$ cat src/rtl/mem_arbiter_if.sv
// Bundle of the core-side request ports and the memory-side access port of mem_arbiter.
// Ports: fetch channel (i_*), data channel (d_*), unified memory channel (mem_*).
// The slave modport is the arbiter's view; the master modport is the core/memory side.
interface mem_arbiter_if;
   // instruction fetch channel
   logic        i_req;
   logic [31:0] i_addr;
   logic        i_ack;
   logic [31:0] i_rdata;
   logic        i_err;
   // data channel
   logic        d_req;
   logic        d_rd_wr;
   logic [31:0] d_addr;
   logic [31:0] d_wdata;
   logic        d_ack;
   logic [31:0] d_rdata;
   logic        d_err;
   // memory channel
   logic        mem_req;
   logic [31:0] mem_addr;
   logic [31:0] mem_wdata;
   logic        mem_rd_wr;
   logic [31:0] mem_rdata;
   logic        mem_ready;

   modport slave (
      input  i_req, i_addr, d_req, d_rd_wr, d_addr, d_wdata, mem_rdata, mem_ready,
      output i_ack, i_rdata, i_err, d_ack, d_rdata, d_err,
             mem_req, mem_addr, mem_wdata, mem_rd_wr
   );

   modport master (
      output i_req, i_addr, d_req, d_rd_wr, d_addr, d_wdata, mem_rdata, mem_ready,
      input  i_ack, i_rdata, i_err, d_ack, d_rdata, d_err,
             mem_req, mem_addr, mem_wdata, mem_rd_wr
   );
endinterface

$ cat src/rtl/mem_arbiter.sv
// Round-robin arbiter sharing one single-ported memory between the fetch and data ports.
// Latency: grant edge -> mem_req next cycle; mem_ready edge -> one-cycle ack after it.
// Backpressure: requesters hold req until ack; a memory stall is cut off by a TIMEOUT watchdog.
// Ports: clk, reset (async, active-high) and bus (mem_arbiter_if.slave) carrying
// i_* fetch channel, d_* data channel and mem_* memory channel.
module mem_arbiter #(
   parameter int unsigned TIMEOUT    = 16,
   parameter logic [31:0] RESET_ADDR = 32'h80020000
) (
   input  logic clk,
   input  logic reset,
   mem_arbiter_if.slave bus
);

   typedef enum logic [1:0] {IDLE, BUSY_I, BUSY_D} state_t;

   localparam logic [7:0] WAIT_LIMIT = 8'(TIMEOUT - 1);

   state_t      state_q, state_d;
   logic        last_d_q, last_d_d;      // 1 when the data port was granted most recently
   logic [7:0]  wait_q, wait_d;
   logic        mem_req_q, mem_req_d;
   logic [31:0] mem_addr_q, mem_addr_d;
   logic [31:0] mem_wdata_q, mem_wdata_d;
   logic        mem_rd_wr_q, mem_rd_wr_d;
   logic        i_ack_q, i_ack_d, i_err_q, i_err_d;
   logic        d_ack_q, d_ack_d, d_err_q, d_err_d;
   logic [31:0] i_rdata_q, i_rdata_d, d_rdata_q, d_rdata_d;
   logic        i_elig, d_elig, grant_i, grant_d, expired;

   // A port still showing its ack this cycle has just been served and must not be re-granted.
   assign i_elig  = bus.i_req & ~i_ack_q;
   assign d_elig  = bus.d_req & ~d_ack_q;
   assign grant_i = i_elig & (~d_elig | last_d_q);
   assign grant_d = d_elig & ~grant_i;
   assign expired = (wait_q == WAIT_LIMIT);

   always_comb begin
      state_d     = state_q;
      last_d_d    = last_d_q;
      wait_d      = wait_q;
      mem_req_d   = mem_req_q;
      mem_addr_d  = mem_addr_q;
      mem_wdata_d = mem_wdata_q;
      mem_rd_wr_d = mem_rd_wr_q;
      i_ack_d     = 1'b0;
      i_err_d     = 1'b0;
      d_ack_d     = 1'b0;
      d_err_d     = 1'b0;
      i_rdata_d   = i_rdata_q;
      d_rdata_d   = d_rdata_q;
      case (state_q)
         IDLE: begin
            if (grant_i) begin
               mem_addr_d  = bus.i_addr;
               mem_wdata_d = 32'h0;
               mem_rd_wr_d = 1'b1;
               mem_req_d   = 1'b1;
               wait_d      = 8'h0;
               last_d_d    = 1'b0;
               state_d     = BUSY_I;
            end else if (grant_d) begin
               mem_addr_d  = bus.d_addr;
               mem_wdata_d = bus.d_wdata;
               mem_rd_wr_d = bus.d_rd_wr;
               mem_req_d   = 1'b1;
               wait_d      = 8'h0;
               last_d_d    = 1'b1;
               state_d     = BUSY_D;
            end
         end
         BUSY_I: begin
            if (bus.mem_ready) begin
               i_ack_d   = 1'b1;
               i_rdata_d = bus.mem_rdata;
               mem_req_d = 1'b0;
               state_d   = IDLE;
            end else if (expired) begin
               i_ack_d   = 1'b1;
               i_err_d   = 1'b1;
               i_rdata_d = 32'h0;
               mem_req_d = 1'b0;
               state_d   = IDLE;
            end else if (wait_q != 8'hFF) begin
               wait_d = wait_q + 8'd1;
            end
         end
         BUSY_D: begin
            if (bus.mem_ready) begin
               d_ack_d   = 1'b1;
               d_rdata_d = mem_rd_wr_q ? bus.mem_rdata : 32'h0;
               mem_req_d = 1'b0;
               state_d   = IDLE;
            end else if (expired) begin
               d_ack_d   = 1'b1;
               d_err_d   = 1'b1;
               d_rdata_d = 32'h0;
               mem_req_d = 1'b0;
               state_d   = IDLE;
            end else if (wait_q != 8'hFF) begin
               wait_d = wait_q + 8'd1;
            end
         end
         default: begin
            mem_req_d = 1'b0;
            state_d   = IDLE;
         end
      endcase
   end

   always_ff @(posedge clk or posedge reset) begin
      if (reset) begin
         state_q     <= IDLE;
         last_d_q    <= 1'b1;
         wait_q      <= 8'h0;
         mem_req_q   <= 1'b0;
         mem_addr_q  <= RESET_ADDR;
         mem_wdata_q <= 32'h0;
         mem_rd_wr_q <= 1'b1;
         i_ack_q     <= 1'b0;
         i_err_q     <= 1'b0;
         d_ack_q     <= 1'b0;
         d_err_q     <= 1'b0;
         i_rdata_q   <= 32'h0;
         d_rdata_q   <= 32'h0;
      end else begin
         state_q     <= state_d;
         last_d_q    <= last_d_d;
         wait_q      <= wait_d;
         mem_req_q   <= mem_req_d;
         mem_addr_q  <= mem_addr_d;
         mem_wdata_q <= mem_wdata_d;
         mem_rd_wr_q <= mem_rd_wr_d;
         i_ack_q     <= i_ack_d;
         i_err_q     <= i_err_d;
         d_ack_q     <= d_ack_d;
         d_err_q     <= d_err_d;
         i_rdata_q   <= i_rdata_d;
         d_rdata_q   <= d_rdata_d;
      end
   end

   assign bus.mem_req   = mem_req_q;
   assign bus.mem_addr  = mem_addr_q;
   assign bus.mem_wdata = mem_wdata_q;
   assign bus.mem_rd_wr = mem_rd_wr_q;
   assign bus.i_ack     = i_ack_q;
   assign bus.i_err     = i_err_q;
   assign bus.i_rdata   = i_rdata_q;
   assign bus.d_ack     = d_ack_q;
   assign bus.d_err     = d_err_q;
   assign bus.d_rdata   = d_rdata_q;

endmodule
$ cat src/flat_wrapper.sv
// flat-port wrapper written by rule: the top's interface ports become plain ports
module mem_arbiter_flat 
#(
   parameter int unsigned TIMEOUT    = 16,
   parameter logic [31:0] RESET_ADDR = 32'h80020000
)
  (clk, reset, bus_i_req, bus_i_addr, bus_d_req, bus_d_rd_wr, bus_d_addr, bus_d_wdata, bus_mem_rdata, bus_mem_ready, bus_i_ack, bus_i_rdata, bus_i_err, bus_d_ack, bus_d_rdata, bus_d_err, bus_mem_req, bus_mem_addr, bus_mem_wdata, bus_mem_rd_wr);
  mem_arbiter_if bus_i ();
  input  logic clk;
  input  logic reset;
  input wire logic [$bits(bus_i.i_req)-1:0] bus_i_req;
  input wire logic [$bits(bus_i.i_addr)-1:0] bus_i_addr;
  input wire logic [$bits(bus_i.d_req)-1:0] bus_d_req;
  input wire logic [$bits(bus_i.d_rd_wr)-1:0] bus_d_rd_wr;
  input wire logic [$bits(bus_i.d_addr)-1:0] bus_d_addr;
  input wire logic [$bits(bus_i.d_wdata)-1:0] bus_d_wdata;
  input wire logic [$bits(bus_i.mem_rdata)-1:0] bus_mem_rdata;
  input wire logic [$bits(bus_i.mem_ready)-1:0] bus_mem_ready;
  output wire logic [$bits(bus_i.i_ack)-1:0] bus_i_ack;
  output wire logic [$bits(bus_i.i_rdata)-1:0] bus_i_rdata;
  output wire logic [$bits(bus_i.i_err)-1:0] bus_i_err;
  output wire logic [$bits(bus_i.d_ack)-1:0] bus_d_ack;
  output wire logic [$bits(bus_i.d_rdata)-1:0] bus_d_rdata;
  output wire logic [$bits(bus_i.d_err)-1:0] bus_d_err;
  output wire logic [$bits(bus_i.mem_req)-1:0] bus_mem_req;
  output wire logic [$bits(bus_i.mem_addr)-1:0] bus_mem_addr;
  output wire logic [$bits(bus_i.mem_wdata)-1:0] bus_mem_wdata;
  output wire logic [$bits(bus_i.mem_rd_wr)-1:0] bus_mem_rd_wr;
  assign bus_i.i_req = bus_i_req;
  assign bus_i.i_addr = bus_i_addr;
  assign bus_i.d_req = bus_d_req;
  assign bus_i.d_rd_wr = bus_d_rd_wr;
  assign bus_i.d_addr = bus_d_addr;
  assign bus_i.d_wdata = bus_d_wdata;
  assign bus_i.mem_rdata = bus_mem_rdata;
  assign bus_i.mem_ready = bus_mem_ready;
  assign bus_i_ack = bus_i.i_ack;
  assign bus_i_rdata = bus_i.i_rdata;
  assign bus_i_err = bus_i.i_err;
  assign bus_d_ack = bus_i.d_ack;
  assign bus_d_rdata = bus_i.d_rdata;
  assign bus_d_err = bus_i.d_err;
  assign bus_mem_req = bus_i.mem_req;
  assign bus_mem_addr = bus_i.mem_addr;
  assign bus_mem_wdata = bus_i.mem_wdata;
  assign bus_mem_rd_wr = bus_i.mem_rd_wr;
  mem_arbiter #(.TIMEOUT(TIMEOUT), .RESET_ADDR(RESET_ADDR)) u_core (.clk(clk), .reset(reset), .bus(bus_i));
endmodule
$ cat config.mk
export PLATFORM = asap7
export DESIGN_NAME = mem_arbiter_flat
export DESIGN_NICKNAME = d
export VERILOG_FILES = /design/src/rtl/mem_arbiter_if.sv /design/src/rtl/mem_arbiter.sv /design/src/flat_wrapper.sv
export SDC_FILE = /design/constraint.sdc
export NUM_CORES = 1
export LEC_CHECK = 0
export BUFFER_PORTS_ARGS = -buffer_cell BUFx3_ASAP7_75t_R
export CAP_MARGIN = 40
export CORE_ASPECT_RATIO = 0.7
export CORE_UTILIZATION = 40
export CORNER = TC
export CTS_BUF_LIST = BUFx4_ASAP7_75t_R
export CTS_CLUSTER_DIAMETER = 8
export DETAILED_ROUTE_END_ITERATION = 6
export PLACE_DENSITY_LB_ADDON = 0.12
export SLEW_MARGIN = 20
export SYNTH_ARGS = -nofsm -noshare
export SYNTH_HDL_FRONTEND = slang
export SYNTH_SLANG_ARGS = --single-unit
$ cat constraint.sdc
# times in ps, capacitances in fF
create_clock -name clk -period 700 [get_ports clk]
set_input_delay 140 -clock clk [delete_from_list [all_inputs] [get_ports clk]]
set_output_delay 140 -clock clk [all_outputs]
set_load 2 [all_outputs]
# Word-level counts from Yosys, hierarchy flattened
# Index checks and enable logic that the tools add are counted.
totals:
  ff_bits: 145
  in_bits: 134
  output_inout_bits: 134
op_classes:
  add_sub_neg: 1
  eq_ne: 9
  muxes: 34
  bitwise_logic: 9
  n_reduce_logical: 10
op_table:
  columns: ["operator", "n"]
  rows:
  - ["$mux W32", 8]
  - ["$mux W8", 5]
  - ["$pmux W8 S2", 1]
  - ["$mux W1", 14]
  - ["$add A8 B1 Y8 const B", 1]
  - ["$eq A8 B4 Y1 const B", 1]
  - ["$mux W2", 4]
  - ["$ne A8 B8 Y1 const B", 1]
  - ["$reduce_and A2 Y1", 4]
  - ["$ne A3 B1 Y1 const B", 2]
  - ["$reduce_bool A2 Y1", 3]
  - ["$reduce_and A5 Y1", 1]
  - ["$and A1 B1 Y1", 4]
  - ["$ne A2 B2 Y1 const B", 2]
  - ["$not A1 Y1", 4]
  - ["$pmux W2 S2", 1]
  - ["$eq A2 B1 Y1 const B", 1]
  - ["$eq A2 B2 Y1 const B", 1]
  - ["$logic_not A2 Y1", 1]
  - ["$ne A2 B1 Y1 const B", 1]
  - ["$pmux W1 S2", 1]
  - ["$reduce_or A2 Y1", 1]
  - ["$or A1 B1 Y1", 1]

# Logic depth before layout (Yosys ltp)
# Gate-level depths: netlist (run 1).
logic_depth:
  depth_word: 10
  depth_mapped: 6

# Least setup slack after synthesis (run 1)
# OpenSTA, ideal clock, no wires.
synth_path:
  path_type: "input port to flip-flop"
  from: "in bus_i_req"
  to: "reg u_core.mem_addr_q[10], in the netlist u_core.bus.mem_addr[10]"
  arrival_time_ps: 317.5
  path_slack_ps: 363.7
  path_stages: 5
  path_buffers: 2
  path_cell_list: "AO22x1 > NAND3x1 > BUFx2 > BUFx2 > OA21x2"
synth_between:
  elab_chain_len: 6
  elab_cells_between_ends: 7
synth_lines:
  columns: ["element", "line", "rtl"]
  rows:
  - ["start, declared", "flat_wrapper.sv:11", "input wire logic [$bits(bus_i.i_req)-1:0] bus_i_req;"]
  - ["$and A1 B1 Y1 (*)", "mem_arbiter.sv:32", "assign i_elig = bus.i_req & ~i_ack_q;"]
  - ["$and A1 B1 Y1 (*)", "mem_arbiter.sv:34", "assign grant_i = i_elig & (~d_elig | last_d_q);"]
  - ["$not A1 Y1", "mem_arbiter.sv:35", "assign grant_d = d_elig & ~grant_i;"]
  - ["$and A1 B1 Y1", "mem_arbiter.sv:35", null]
  - ["$reduce_bool A2 Y1 (no source line)", null, null]
  - ["$reduce_and A2 Y1 (no source line)", null, null]
  - ["end signal, assigned", "mem_arbiter.sv:131", "mem_addr_q <= mem_addr_d;"]
  - ["end, declared", "mem_arbiter.sv:23", "logic [31:0] mem_addr_q, mem_addr_d;"]
# Mark *: on every way between the ends. The rest lies on a longest branch, timed or not.
# A chain may end at the register's enable or synchronous reset.

# Worst setup path after layout (run 1)
layout_path:
  from: "reg u_core.i_ack_q, in the netlist u_core.bus.i_ack"
  to: "reg u_core.mem_wdata_q[16], in the netlist u_core.bus.mem_wdata[16]"
layout_between:
  elab_chain_len: 7
  elab_cells_between_ends: 8
layout_lines:
  columns: ["element", "line", "rtl"]
  rows:
  - ["start, declared", "mem_arbiter.sv:26", "logic i_ack_q, i_ack_d, i_err_q, i_err_d;"]
  - ["start signal, assigned", "mem_arbiter.sv:134", "i_ack_q <= i_ack_d;"]
  - ["$not A1 Y1 (*)", "mem_arbiter.sv:32", null]
  - ["$and A1 B1 Y1 (*)", "mem_arbiter.sv:32", null]
  - ["$and A1 B1 Y1 (*)", "mem_arbiter.sv:34", null]
  - ["$not A1 Y1", "mem_arbiter.sv:35", null]
  - ["$and A1 B1 Y1", "mem_arbiter.sv:35", null]
  - ["$reduce_bool A2 Y1 (no source line)", null, null]
  - ["$reduce_and A2 Y1 (no source line)", null, null]
  - ["end signal, assigned", "mem_arbiter.sv:132", "mem_wdata_q <= mem_wdata_d;"]
  - ["end, declared", "mem_arbiter.sv:24", "logic [31:0] mem_wdata_q, mem_wdata_d;"]
# Marked as above.

==> key figures, run 1 <==
Status
  • Outcome: finished clean

Placement
  • Pre-CTS WS: 222.1 ps
  • Placed instance area: roughly 130 sq um
  • Post-Place Cells: 1128
  • RePlAce Congestion: 0.5607
  • Port bufs: roughly 270
  • DPL Wire Length: roughly 1800 um

STA
  • Setup TNS: 0 ps
  • Setup Viol. Count Final: 0
  • Unrepaired setup endpoints after global routing: false
  • Final Max Tran Viols: 0
  • Minimum clock period: ~410 ps
  • Max-slew headroom: 0.2839
  • Slew @ Worst Pin: 229.2 ps
  • Final period util: 0.5804
  • Final Hold Viols: 0
  • Maximum clock frequency: 2461 MHz
  • Worst clock skew: between 5 and 6 ps
  • Worst setup margin: 293.7 ps
  • Worst hold slack: 59.59 ps

Floorplanning
  • Core area: 243.5 sq um
  • Die Width: 20.85 um
  • Die height: 15.20 um
  • Die footprint: roughly 320 sq um
  • IO Count: roughly 270
  • Row cnt: 48
  • Initial Utilization: 0.4085

Pwr
  • Seq pwr share: 0.362
  • Lkg Pwr: roughly 90 nW
  • Net Sw Frac: 0.3848
  • Total power: 1.208 mW
  • P_sw: 0.4647 mW
  • Pint: around 0.74 mW
  • Comb power frac: 0.514
  • Clk pwr share: 0.124
  • PD cells: between 9000 and 10000 nW/um^2
  • VDD IR max: 3.215 mV

Clock tree
  • Worst-Skew Late Latency: 76 ps
  • # Post-CTS Setup Buffers: 0
  • CTS Hold Bufs: 0
  • Cts repair resizes: 0
  • CTS root buffer: BUFx4
  • Inserted Clock Buffers: 17
  • H-tree Lvls: 4
  • Reg clk slew, reported paths: 25 ps
  • Max clock buf depth: 2
  • CTS tree: done
  • Clock sinks: 145

Yosys
  • Mean post-synth cell area: 0.1501 sq um
  • Post-Synthesis Cells: between 600 and 700
  • Top-count cell post-synth: INVx1
  • Mapped Area: 99.49 sq um
  • Warning count from the yosys run: 1
  • Async SR Flop Fraction: 1.000
  • Largest area contributor in the netlist: DFFASRHQNx1
  • Post-synth top flop: DFFASRHQNx1
  • Synth Register Bits: 145
  • Seq/Total Area, Yosys: 0.5525
  • Top post-synthesis cells by area: DFFASRHQNx1 55%, OA21x2 7.0%, INVx1 6.5%
  • Synth unique cells: 29
  • Top cells by count, synth: 147 x INVx1, 145 x DFFASRHQNx1, 68 x OA21x2
  • Synth top area share: 0.5525

GRT
  • First-pass GRT wire length: 3964 um
  • Vias in the first global route: 7151
  • Largest net degree at the start of global routing: 100
  • Tot GR Track Use: 0.09916
  • Grt ovf: 0

Setup path
  • Slowest cell on crit path: NOR2x1
  • Crit Path Max Fanout: 99
  • Buf/Inv on CP: 1
  • Max incr delay on CP: 115 ps
  • Most used cell, CP: AO22x1
  • Crit path max-delay family: simple AND/OR/NAND/NOR gates
  • Critical Path RT: 768 ps
  • Crit end category: flip-flop
  • R2r setup slk: 294 ps
  • Cell Chain, Critical Path: AO22x1 -> NAND3x1 -> BUFx6f -> NOR2x1 -> AO22x1
  • Worst R2R End: u_core.bus.mem_wdata[16]$_DFFE_PP0P_
  • Crit path arrival time: about 470 ps
  • Worst R2R Start: u_core.bus.i_ack$_DFF_PP0_
  • Crit Path Class: flip-flop to flip-flop
  • Worst reg2reg path depth: 5
  • Worst Setup Start Kind: flip-flop

Hold path
  • Worst Min Path Start: u_core.last_d_q$_DFFE_PP1P_
  • Worst Hold Class: flip-flop to flip-flop
  • Hold depth: 1
  • Worst Hold End: u_core.last_d_q$_DFFE_PP1P_

Final layout
  • Ant diodes: 0
  • Final cell count without fillers: roughly 1200
  • Final Cell Area: ~130 sq um
  • Final #Nets: 1185
  • Final Util: 0.5414
  • Fraction of layout instances using a drive strength above 1: 0.3759
  • Layout Area Growth over Synthesis: 32.53%

Drt
  • Vias post-DR: 7936
  • Final ANT Viol Nets: 0
  • WL/cell: 2.233 um
  • Iter 0 DRT Violations: 225
  • DR pass1 iterations: 3
  • Vias/cell: 6.841
  • # DRC: 0
  • Total Wirelength: about 2600 um

Job
  • Max_cap viols: 0
-- cells in the final DEF, fill, tap and decap left out, types with 2 or more instances in the layout --
cell | synthesis | routed
INVx1 | 147 | 146
BUFx4 | 0 | 18
AO22x1 | 34 | 34
OA21x2 | 68 | 68
OR4x1 | 2 | 2
AOI21x1 | 3 | 3
AO21x1 | 37 | 37
AND4x1 | 36 | 36
AND3x1 | 2 | 2
BUFx3 | 1 | 275
AO32x1 | 32 | 32
AO31x2 | 6 | 6
INVx2 | 0 | 5
OR3x1 | 34 | 34
AND2x2 | 6 | 6
NOR2x1 | 6 | 6
INVx6 | 0 | 3
INVx4 | 0 | 3
DFFASRHQNx1 | 145 | 145
OA31x2 | 6 | 6
TIEHIx1 | 1 | 145
NAND2x1 | 38 | 38
INVx3 | 0 | 3
-- cells by family (layout without fill, tap and decap cells) --
family | after synthesis | after routing | synth area share
AND/OR/NAND/NOR | 128 | 128 | 0.1200
AO/OA/AOI/OAI | 189 | 189 | 0.2195
other | 1 | 145 | 0.0004396
XOR/XNOR | 2 | 2 | 0.003224
buffers and inverters | 198 | 455 | 0.1043
flip-flops | 145 | 145 | 0.5525
-- sequential cells by signal, summed over array words and instances, names as in the netlist, 2 cells and up --
name	flops
u_core.bus.mem_wdata	32
u_core.bus.i_rdata	32
u_core.state_q	2
u_core.wait_q	8
u_core.bus.d_rdata	32
u_core.bus.mem_addr	32
-- final cells by class --
class | instances | area [sq um]
repair buffers | 276 | 24.20
flip-flops and latches | 145 | 54.97
inverters | 147 | 6.474
clock buffers | 18 | 1.837
clock inverters | 14 | 1.137
multi-input cells | 319 | 34.10
well taps | 96 | 2.799
tie cells | 145 | 6.342
fillers | 1401 | 111.7
-- how the worst max path moves through the flow --
| stage | start | to | slack (ps) | cells after the start |
|---|---|---|---|---|
| after floorplan | reset | u_core.bus.mem_addr[17]$_DFFE_PP1P_ | 3 | 1 |
| after global placement | bus_i_req | u_core.bus.mem_wdata[2]$_DFFE_PP0P_ | 227 | 6 |
| after detailed placement | bus_i_req | u_core.bus.mem_wdata[16]$_DFFE_PP0P_ | 222 | 6 |
| after CTS | u_core.bus.i_ack$_DFF_PP0_ | u_core.bus.mem_wdata[16]$_DFFE_PP0P_ | 291 | 5 |
| after global routing | u_core.bus.i_ack$_DFF_PP0_ | u_core.bus.mem_wdata[30]$_DFFE_PP0P_ | 259 | 5 |
| final | u_core.bus.i_ack$_DFF_PP0_ | u_core.bus.mem_wdata[16]$_DFFE_PP0P_ | 294 | 5 |
-- layer usage --
metal	share of wire	vias to the layer above	wire length [um]	global-route usage
M5	0.057	0	148	0.03552
M7	0	-	0	0
M6	0	0	0	0
M1	-	2850	-	-
M4	0.12	163	312	0.04569
M3	0.43	579	1108	0.1723
M2	0.39	4344	1021	0.2388
-- power by group through the flow --
stage	sequential (mW)	combinational, mW	clock, mW
floorplan	0.434	0.429	0
global placement	0.443	0.622	0
detailed placement	0.445	0.624	0
CTS	0.438	0.626	0.152
global route	0.444	0.653	0.159
finish	0.437	0.621	0.150
No activity file was read; power rests on OpenSTA's default activity.
==> run 2: changes to the inputs <==
==> constraint.sdc (replaced) <==
# times in ps, capacitances in fF
create_clock -name clk -period 390 [get_ports clk]
set_input_delay 78 -clock clk [delete_from_list [all_inputs] [get_ports clk]]
set_output_delay 78 -clock clk [all_outputs]
set_load 2 [all_outputs]
==> run 2 against run 1 <==
Effect of this change: clock-buffer cell count is the same; global-route usage shrank 0.29 points; via count shrank 0.32%; clock skew shrank 0.61 ps; register-to-register slack lost 250 ps; total power grew 79%; worst setup slack lost 250 ps; combinational power grew 80%; clock power grew 78%; die area is the same; sequential cell count is the same.
==> key figures, run 2 (same netlist as run 1, synthesis figures left out) <==
STA
  • Setup TNS: 0 ps (unchanged)
  • Slew @ Worst Pin: 231.6 ps (+2.489 ps)
  • Worst clock skew: 5.034 ps (-0.6080 ps)
  • Worst setup margin: 43.04 ps (-250.7 ps)
  • Unrepaired setup endpoints after global routing: false
  • Setup Viol. Count Final: 0 (unchanged)
  • Maximum clock frequency: 2882 MHz (+17%)
  • Final Hold Viols: 0 (unchanged)
  • Minimum clock period: 347.0 ps (-59.32 ps)
  • Max-slew headroom: 0.2761 (-0.007777)
  • Final period util: 0.8896 (+0.3092)
  • Final Max Tran Viols: 0 (unchanged)

GRT
  • Grt ovf: 0 (unchanged)
  • Tot GR Track Use: 0.09626 (-0.002903)
  • Vias in the first global route: 7054 (-1.4%)
  • First-pass GRT wire length: 3813 um (-3.8%)
  • Largest net degree at the start of global routing: 99 (-1.0%)

Hold path
  • Hold depth: 2 (+1)
  • Worst Min Path Start: bus_d_wdata[26]
  • Worst Hold Class: input port to flip-flop
  • Worst Hold End: u_core.bus.mem_wdata[26]$_DFFE_PP0P_

Pwr
  • Lkg Pwr: 90.35 nW (+0.80%)
  • VDD IR max: 5.335 mV (+66%)
  • Net Sw Frac: 0.3834 (-0.001356)
  • Comb power frac: 0.515 (about the same)
  • Clk pwr share: 0.123 (about the same)
  • Pint: 1.336 mW (+80%)
  • Seq pwr share: 0.361 (about the same)
  • P_sw: 0.8309 mW (+79%)
  • PD cells: 16370 nW/um^2 (+79%)

Job
  • Max_cap viols: 0 (unchanged)

Final layout
  • Ant diodes: 0 (unchanged)
  • Final Cell Area: 132.3 sq um (+0.36%)
  • Layout Area Growth over Synthesis: 33.02%
  • Fraction of layout instances using a drive strength above 1: 0.3789 (+0.002919)
  • Multi-input gate area: 34.10 sq um (unchanged)
  • Register area: 54.97 sq um (unchanged)
  • Most frequent cells in the layout: 279 x BUFx3, 146 x INVx1, 145 x DFFASRHQNx1, 145 x TIEHIx1, 68 x OA21x2
  • Final #Nets: 1190 (+0.42%)
  • Most common cell after layout, fill and taps aside: BUFx3
  • Filler cells: 1348 (-3.8%)

Setup path
  • Worst Setup Start Kind: flip-flop
  • Crit path arrival time: 404 ps (-71 ps)
  • Worst R2R Start: u_core.wait_q[1]$_DFFE_PP0P_
  • Crit end category: flip-flop
  • Worst reg2reg path depth: 4 (-1)
  • Crit Path Max Fanout: 33 (-67%)
  • R2r setup slk: 43 ps (-251 ps)
  • Critical Path RT: 447 ps (-321 ps)
  • Crit Path Class: flip-flop to flip-flop
  • Worst R2R End: u_core.bus.i_rdata[26]$_DFFE_PP0P_

Clock tree
  • Clock sinks: 145 (unchanged)
  • H-tree Lvls: 4 (unchanged)
  • CTS Hold Bufs: 0 (unchanged)
  • Worst-Skew Late Latency: 76 ps (about the same)
  • Cts repair resizes: 0 (unchanged)
  • CTS tree: done
  • CTS root buffer: BUFx4
  • Inserted Clock Buffers: 17 (unchanged)
  • Reg clk slew, reported paths: 26 ps (+2 ps)
  • Max clock buf depth: 2 (unchanged)
  • # Post-CTS Setup Buffers: 0 (unchanged)

Drt
  • WL/cell: 2.175 um (-2.6%)
  • Final ANT Viol Nets: 0 (unchanged)
  • Total Wirelength: 2534 um (-2.2%)
  • Vias post-DR: 7911 (-0.32%)
  • # DRC: 0 (unchanged)
  • DR pass1 iterations: 3 (unchanged)
  • Iter 0 DRT Violations: 238 (+5.8%)
  • Vias/cell: 6.791 (-0.74%)

Placement
  • Placed instance area: 129.4 sq um (+0.38%)
  • Port bufs: 267 (unchanged)
  • RePlAce Congestion: 0.5543 (-1.1%)
  • DPL Wire Length: 1810 um (-0.87%)
  • Pre-CTS WS: 52.53 ps (-169.5 ps)

Floorplanning
  • IO Count: 268 (unchanged)
  • Die footprint: 316.8 sq um (unchanged)
  • Row cnt: 48 (unchanged)
  • Initial Utilization: 0.4085 (unchanged)
  • Die height: 15.20 um (unchanged)
  • Die Width: 20.85 um (unchanged)
  • Core area: 243.5 sq um (unchanged)

Status
  • Outcome: finished clean
run 2: per-stage QoR:
stage | power, mW | hold WS, ps | cells | util
2_1_floorplan | 1.547 | 55.10 | 807 | -
3_3_place_gp | 1.912 | 62.02 | 1133 | 0.5313
3_5_place_dp | 1.918 | 61.16 | 1133 | 0.5313
4_1_cts | 2.181 | 11.87 | 1165 | 0.5434
5_1_grt | 2.247 | 7.443 | 1165 | 0.5434
6_report | 2.167 | 14.99 | 1165 | 0.5434
run 2: power groups by stage:
stage	logic, mW	registers (mW)	clock network, mW
floorplan	0.771	0.777	0
global placement	1.12	0.793	0
detailed placement	1.12	0.796	0
CTS	1.13	0.784	0.271
global route	1.17	0.794	0.284
finish	1.12	0.783	0.267
run 2: worst max path at each step:
| stage | endpoint | slack [ps] | cells past startpoint | startpoint |
|---|---|---|---|---|
| floorplan | u_core.bus.mem_addr[17]$_DFFE_PP1P_ | 33 | 1 | reset |
| detailed placement | u_core.bus.i_rdata[26]$_DFFE_PP0P_ | 53 | 4 | u_core.wait_q[1]$_DFFE_PP0P_ |
| finish | u_core.bus.i_rdata[26]$_DFFE_PP0P_ | 43 | 4 | u_core.wait_q[1]$_DFFE_PP0P_ |
| CTS | u_core.bus.i_rdata[26]$_DFFE_PP0P_ | 53 | 4 | u_core.wait_q[1]$_DFFE_PP0P_ |
| global route | u_core.bus.i_rdata[26]$_DFFE_PP0P_ | 33 | 4 | u_core.wait_q[0]$_DFFE_PP0P_ |
| global placement | u_core.bus.i_rdata[13]$_DFFE_PP0P_ | 58 | 4 | u_core.wait_q[1]$_DFFE_PP0P_ |
run 2: critical path: stages, from the launching register on:
cell	delay [ps]
DFFASRHQNx1	84
NOR3x1	38
AO31x2	33
NAND2x1	93
AO32x1	58
run 2: layout make-up:
| cell class | instances | share of cell area |
|---|---|---|
| Sequential cell | 145 | 0.4153 |
| Multi-Input combinational cell | 319 | 0.2577 |
| Timing Repair Buffer | 281 | 0.1866 |
| Inverter | 147 | 0.04891 |
| Tie cell | 145 | 0.04792 |
| Tap cell | 96 | 0.02115 |
| Clock buffer | 18 | 0.01388 |
| Clock inverter | 14 | 0.008483 |
run 2: routing by layer:
metal  GRT usage  wire length (um)
M6             0                 0
M5       0.03565               145
M7             0                 0
M2        0.2320               994
M3        0.1675              1097
M4       0.04299               297
==> run 3: changes to the inputs <==
--- a/config.mk
+++ b/config.mk
@@ -14,6 +14,7 @@
 export CTS_CLUSTER_DIAMETER = 8
 export DETAILED_ROUTE_END_ITERATION = 6
 export PLACE_DENSITY_LB_ADDON = 0.12
+export REMOVE_ABC_BUFFERS = 1
 export SLEW_MARGIN = 20
 export SYNTH_ARGS = -nofsm -noshare
 export SYNTH_HDL_FRONTEND = slang
==> run 3 against run 2 <==
Effect of this change: sequential cell count unchanged; global-route usage shrank 0.22 points; register-to-register slack better by 41 ps; non-clock buffer count is 3 higher; maximum frequency up 14%; highest routed layer unchanged.
==> key figures, run 3 (same netlist as run 1, synthesis figures left out) <==
Drt
  • DR pass1 iterations: 4 (+1)
  • WL/cell: 2.122 um (-2.5%)
  • # DRC: 0 (unchanged)
  • Vias post-DR: 7749 (-2.0%)
  • Vias/cell: 6.634 (-2.3%)
  • Final ANT Viol Nets: 0 (unchanged)
  • Iter 0 DRT Violations: 208 (-13%)
  • Total Wirelength: 2478 um (-2.2%)

Placement
  • DPL Wire Length: 1798 um (-0.66%)
  • Pre-CTS WS: 78.43 ps (+25.90 ps)
  • Port bufs: 267 (unchanged)
  • Placed instance area: 129.8 sq um (+0.29%)
  • RePlAce Congestion: 0.5508 (-0.63%)

Final layout
  • Final Cell Area: 133.4 sq um (+0.79%)
  • Most frequent cells in the layout: 281 x BUFx3, 146 x INVx1, 145 x DFFASRHQNx1, 145 x TIEHIx1, 68 x OA21x2
  • Ant diodes: 0 (unchanged)
  • Layout Area Growth over Synthesis: 34.07%
  • Final Util: 0.5477 (+0.004310)
  • Final #Nets: 1193 (+0.25%)
  • Most common cell after layout, fill and taps aside: BUFx3
  • Fraction of layout instances using a drive strength above 1: 0.3806 (+0.001738)

STA
  • Worst hold slack: 13.77 ps (-1.222 ps)
  • Max-slew headroom: 0.5234 (+0.2473)
  • Worst clock skew: 5.326 ps (+0.2922 ps)
  • Slew @ Worst Pin: 152.5 ps (-79.13 ps)
  • Minimum clock period: 305.5 ps (-41.46 ps)
  • Worst setup margin: 84.49 ps (+41.46 ps)
  • Final Hold Viols: 0 (unchanged)
  • Final period util: 0.7834 (-0.1063)
  • Setup TNS: 0 ps (unchanged)
  • Final Max Tran Viols: 0 (unchanged)
  • Setup Viol. Count Final: 0 (unchanged)
  • Unrepaired setup endpoints after global routing: false
  • Maximum clock frequency: 3273 MHz (+14%)

Setup path
  • Critical Path RT: 447 ps (about the same)
  • Crit Path Max Fanout: 11 (-67%)
  • Worst R2R End: u_core.wait_q[5]$_DFFE_PP0P_
  • Crit path arrival time: 362 ps (-42 ps)
  • Crit Path Class: flip-flop to flip-flop
  • Worst reg2reg path depth: 4 (unchanged)
  • Worst Setup Start Kind: flip-flop
  • R2r setup slk: 84 ps (+41 ps)
  • Crit end category: flip-flop
  • Worst R2R Start: u_core.wait_q[0]$_DFFE_PP0P_

Clock tree
  • CTS tree: done
  • H-tree Lvls: 4 (unchanged)
  • Inserted Clock Buffers: 17 (unchanged)
  • Worst-Skew Late Latency: 75 ps (about the same)
  • Cts repair resizes: 0 (unchanged)
  • CTS Hold Bufs: 0 (unchanged)
  • # Post-CTS Setup Buffers: 0 (unchanged)
  • Max clock buf depth: 2 (unchanged)
  • CTS root buffer: BUFx4
  • Reg clk slew, reported paths: 25 ps (about the same)
  • Clock sinks: 145 (unchanged)

GRT
  • Vias in the first global route: 7059 (+0.071%)
  • M4 usage: 0.04103 (-0.001965)
  • Largest net degree at the start of global routing: 65 (-34%)
  • M2 global-route usage: 0.2102 (-0.02182)
  • Grt ovf: 0 (unchanged)
  • Tot GR Track Use: 0.09402 (-0.002241)
  • First-pass GRT wire length: 3746 um (-1.8%)
  • GR peak layer: M2
  • M3 GRT Util: 0.1730 (+0.005519)

Floorplanning
  • Die footprint: 316.8 sq um (unchanged)
  • Row cnt: 48 (unchanged)
  • Die height: 15.20 um (unchanged)
  • Die Width: 20.85 um (unchanged)
  • Initial Utilization: 0.4085 (unchanged)
  • Core area: 243.5 sq um (unchanged)
  • IO Count: 268 (unchanged)

Hold path
  • Worst Hold Class: input port to async pin

Pwr
  • Clk pwr share: 0.130 (+0.007)
  • Seq pwr share: 0.358 (-0.003)
  • Comb power frac: 0.512 (-0.003)
  • PD cells: 16400 nW/um^2 (+0.19%)
  • P_sw: 0.8404 mW (+1.1%)
  • Pint: 1.348 mW (+0.88%)
  • VDD IR max: 5.437 mV (+1.9%)
  • Lkg Pwr: 91.39 nW (+1.2%)
  • Net Sw Frac: 0.3841 (+0.0006235)

Job
  • Max_cap viols: 0 (unchanged)

Status
  • Outcome: finished clean
## run 3: power by group through the flow
stage | Clock [mW] | Sequential (mW) | Combinational (mW)
2_1_floorplan | 0 | 0.788 | 0.715
3_3_place_gp | 0 | 0.794 | 1.13
3_5_place_dp | 0 | 0.795 | 1.13
4_1_cts | 0.290 | 0.783 | 1.13
5_1_grt | 0.304 | 0.793 | 1.18
6_report | 0.284 | 0.783 | 1.12
## run 3: layout make-up
| cell class | count | area (sq um) |
|---|---|---|
| multi-input cells | 319 | 34.10 |
| fillers | 1348 | 110.2 |
| inverters | 147 | 6.474 |
| well taps | 96 | 2.799 |
| clock inverters | 13 | 1.691 |
| tie cells | 145 | 6.342 |
| repair buffers | 284 | 25.08 |
| clock buffers | 19 | 1.939 |
| flip-flops and latches | 145 | 54.97 |
## run 3: critical path, cell delays in order (launching register included)
cell and delay [ps]:
DFFASRHQNx1 87, OR4x2 66, OA31x2 47, AOI21x1 43, OA31x2 40
## run 3: worst max-delay path by stage
stage                                  from                                   end  slack, ps  cells after the start
2_1_floorplan                     bus_i_req   u_core.bus.mem_wdata[0]$_DFFE_PP0P_       -259                      4
3_3_place_gp                      bus_i_req   u_core.bus.mem_wdata[8]$_DFFE_PP0P_         84                      5
3_5_place_dp                      bus_i_req  u_core.bus.mem_wdata[24]$_DFFE_PP0P_         78                      5
4_1_cts        u_core.wait_q[0]$_DFFE_PP0P_          u_core.wait_q[5]$_DFFE_PP0P_         85                      4
5_1_grt        u_core.wait_q[0]$_DFFE_PP0P_          u_core.wait_q[6]$_DFFE_PP0P_         74                      4
6_report       u_core.wait_q[0]$_DFFE_PP0P_          u_core.wait_q[5]$_DFFE_PP0P_         84                      4
## run 3: stage by stage
| step | std cells | total power [mW] |
|---|---|---|
| floorplan | 756 | 1.504 |
| global placement | 1136 | 1.920 |
| CTS | 1168 | 2.206 |
| global route | 1168 | 2.275 |
| detailed placement | 1136 | 1.926 |
| finish | 1168 | 2.188 |
## run 3: routing by layer
metal	wire, um	up-vias
M4	289	187
M5	161	0
M6	0	0
M2	902	4151
M7	0	-
M1	-	2866
M3	1126	545
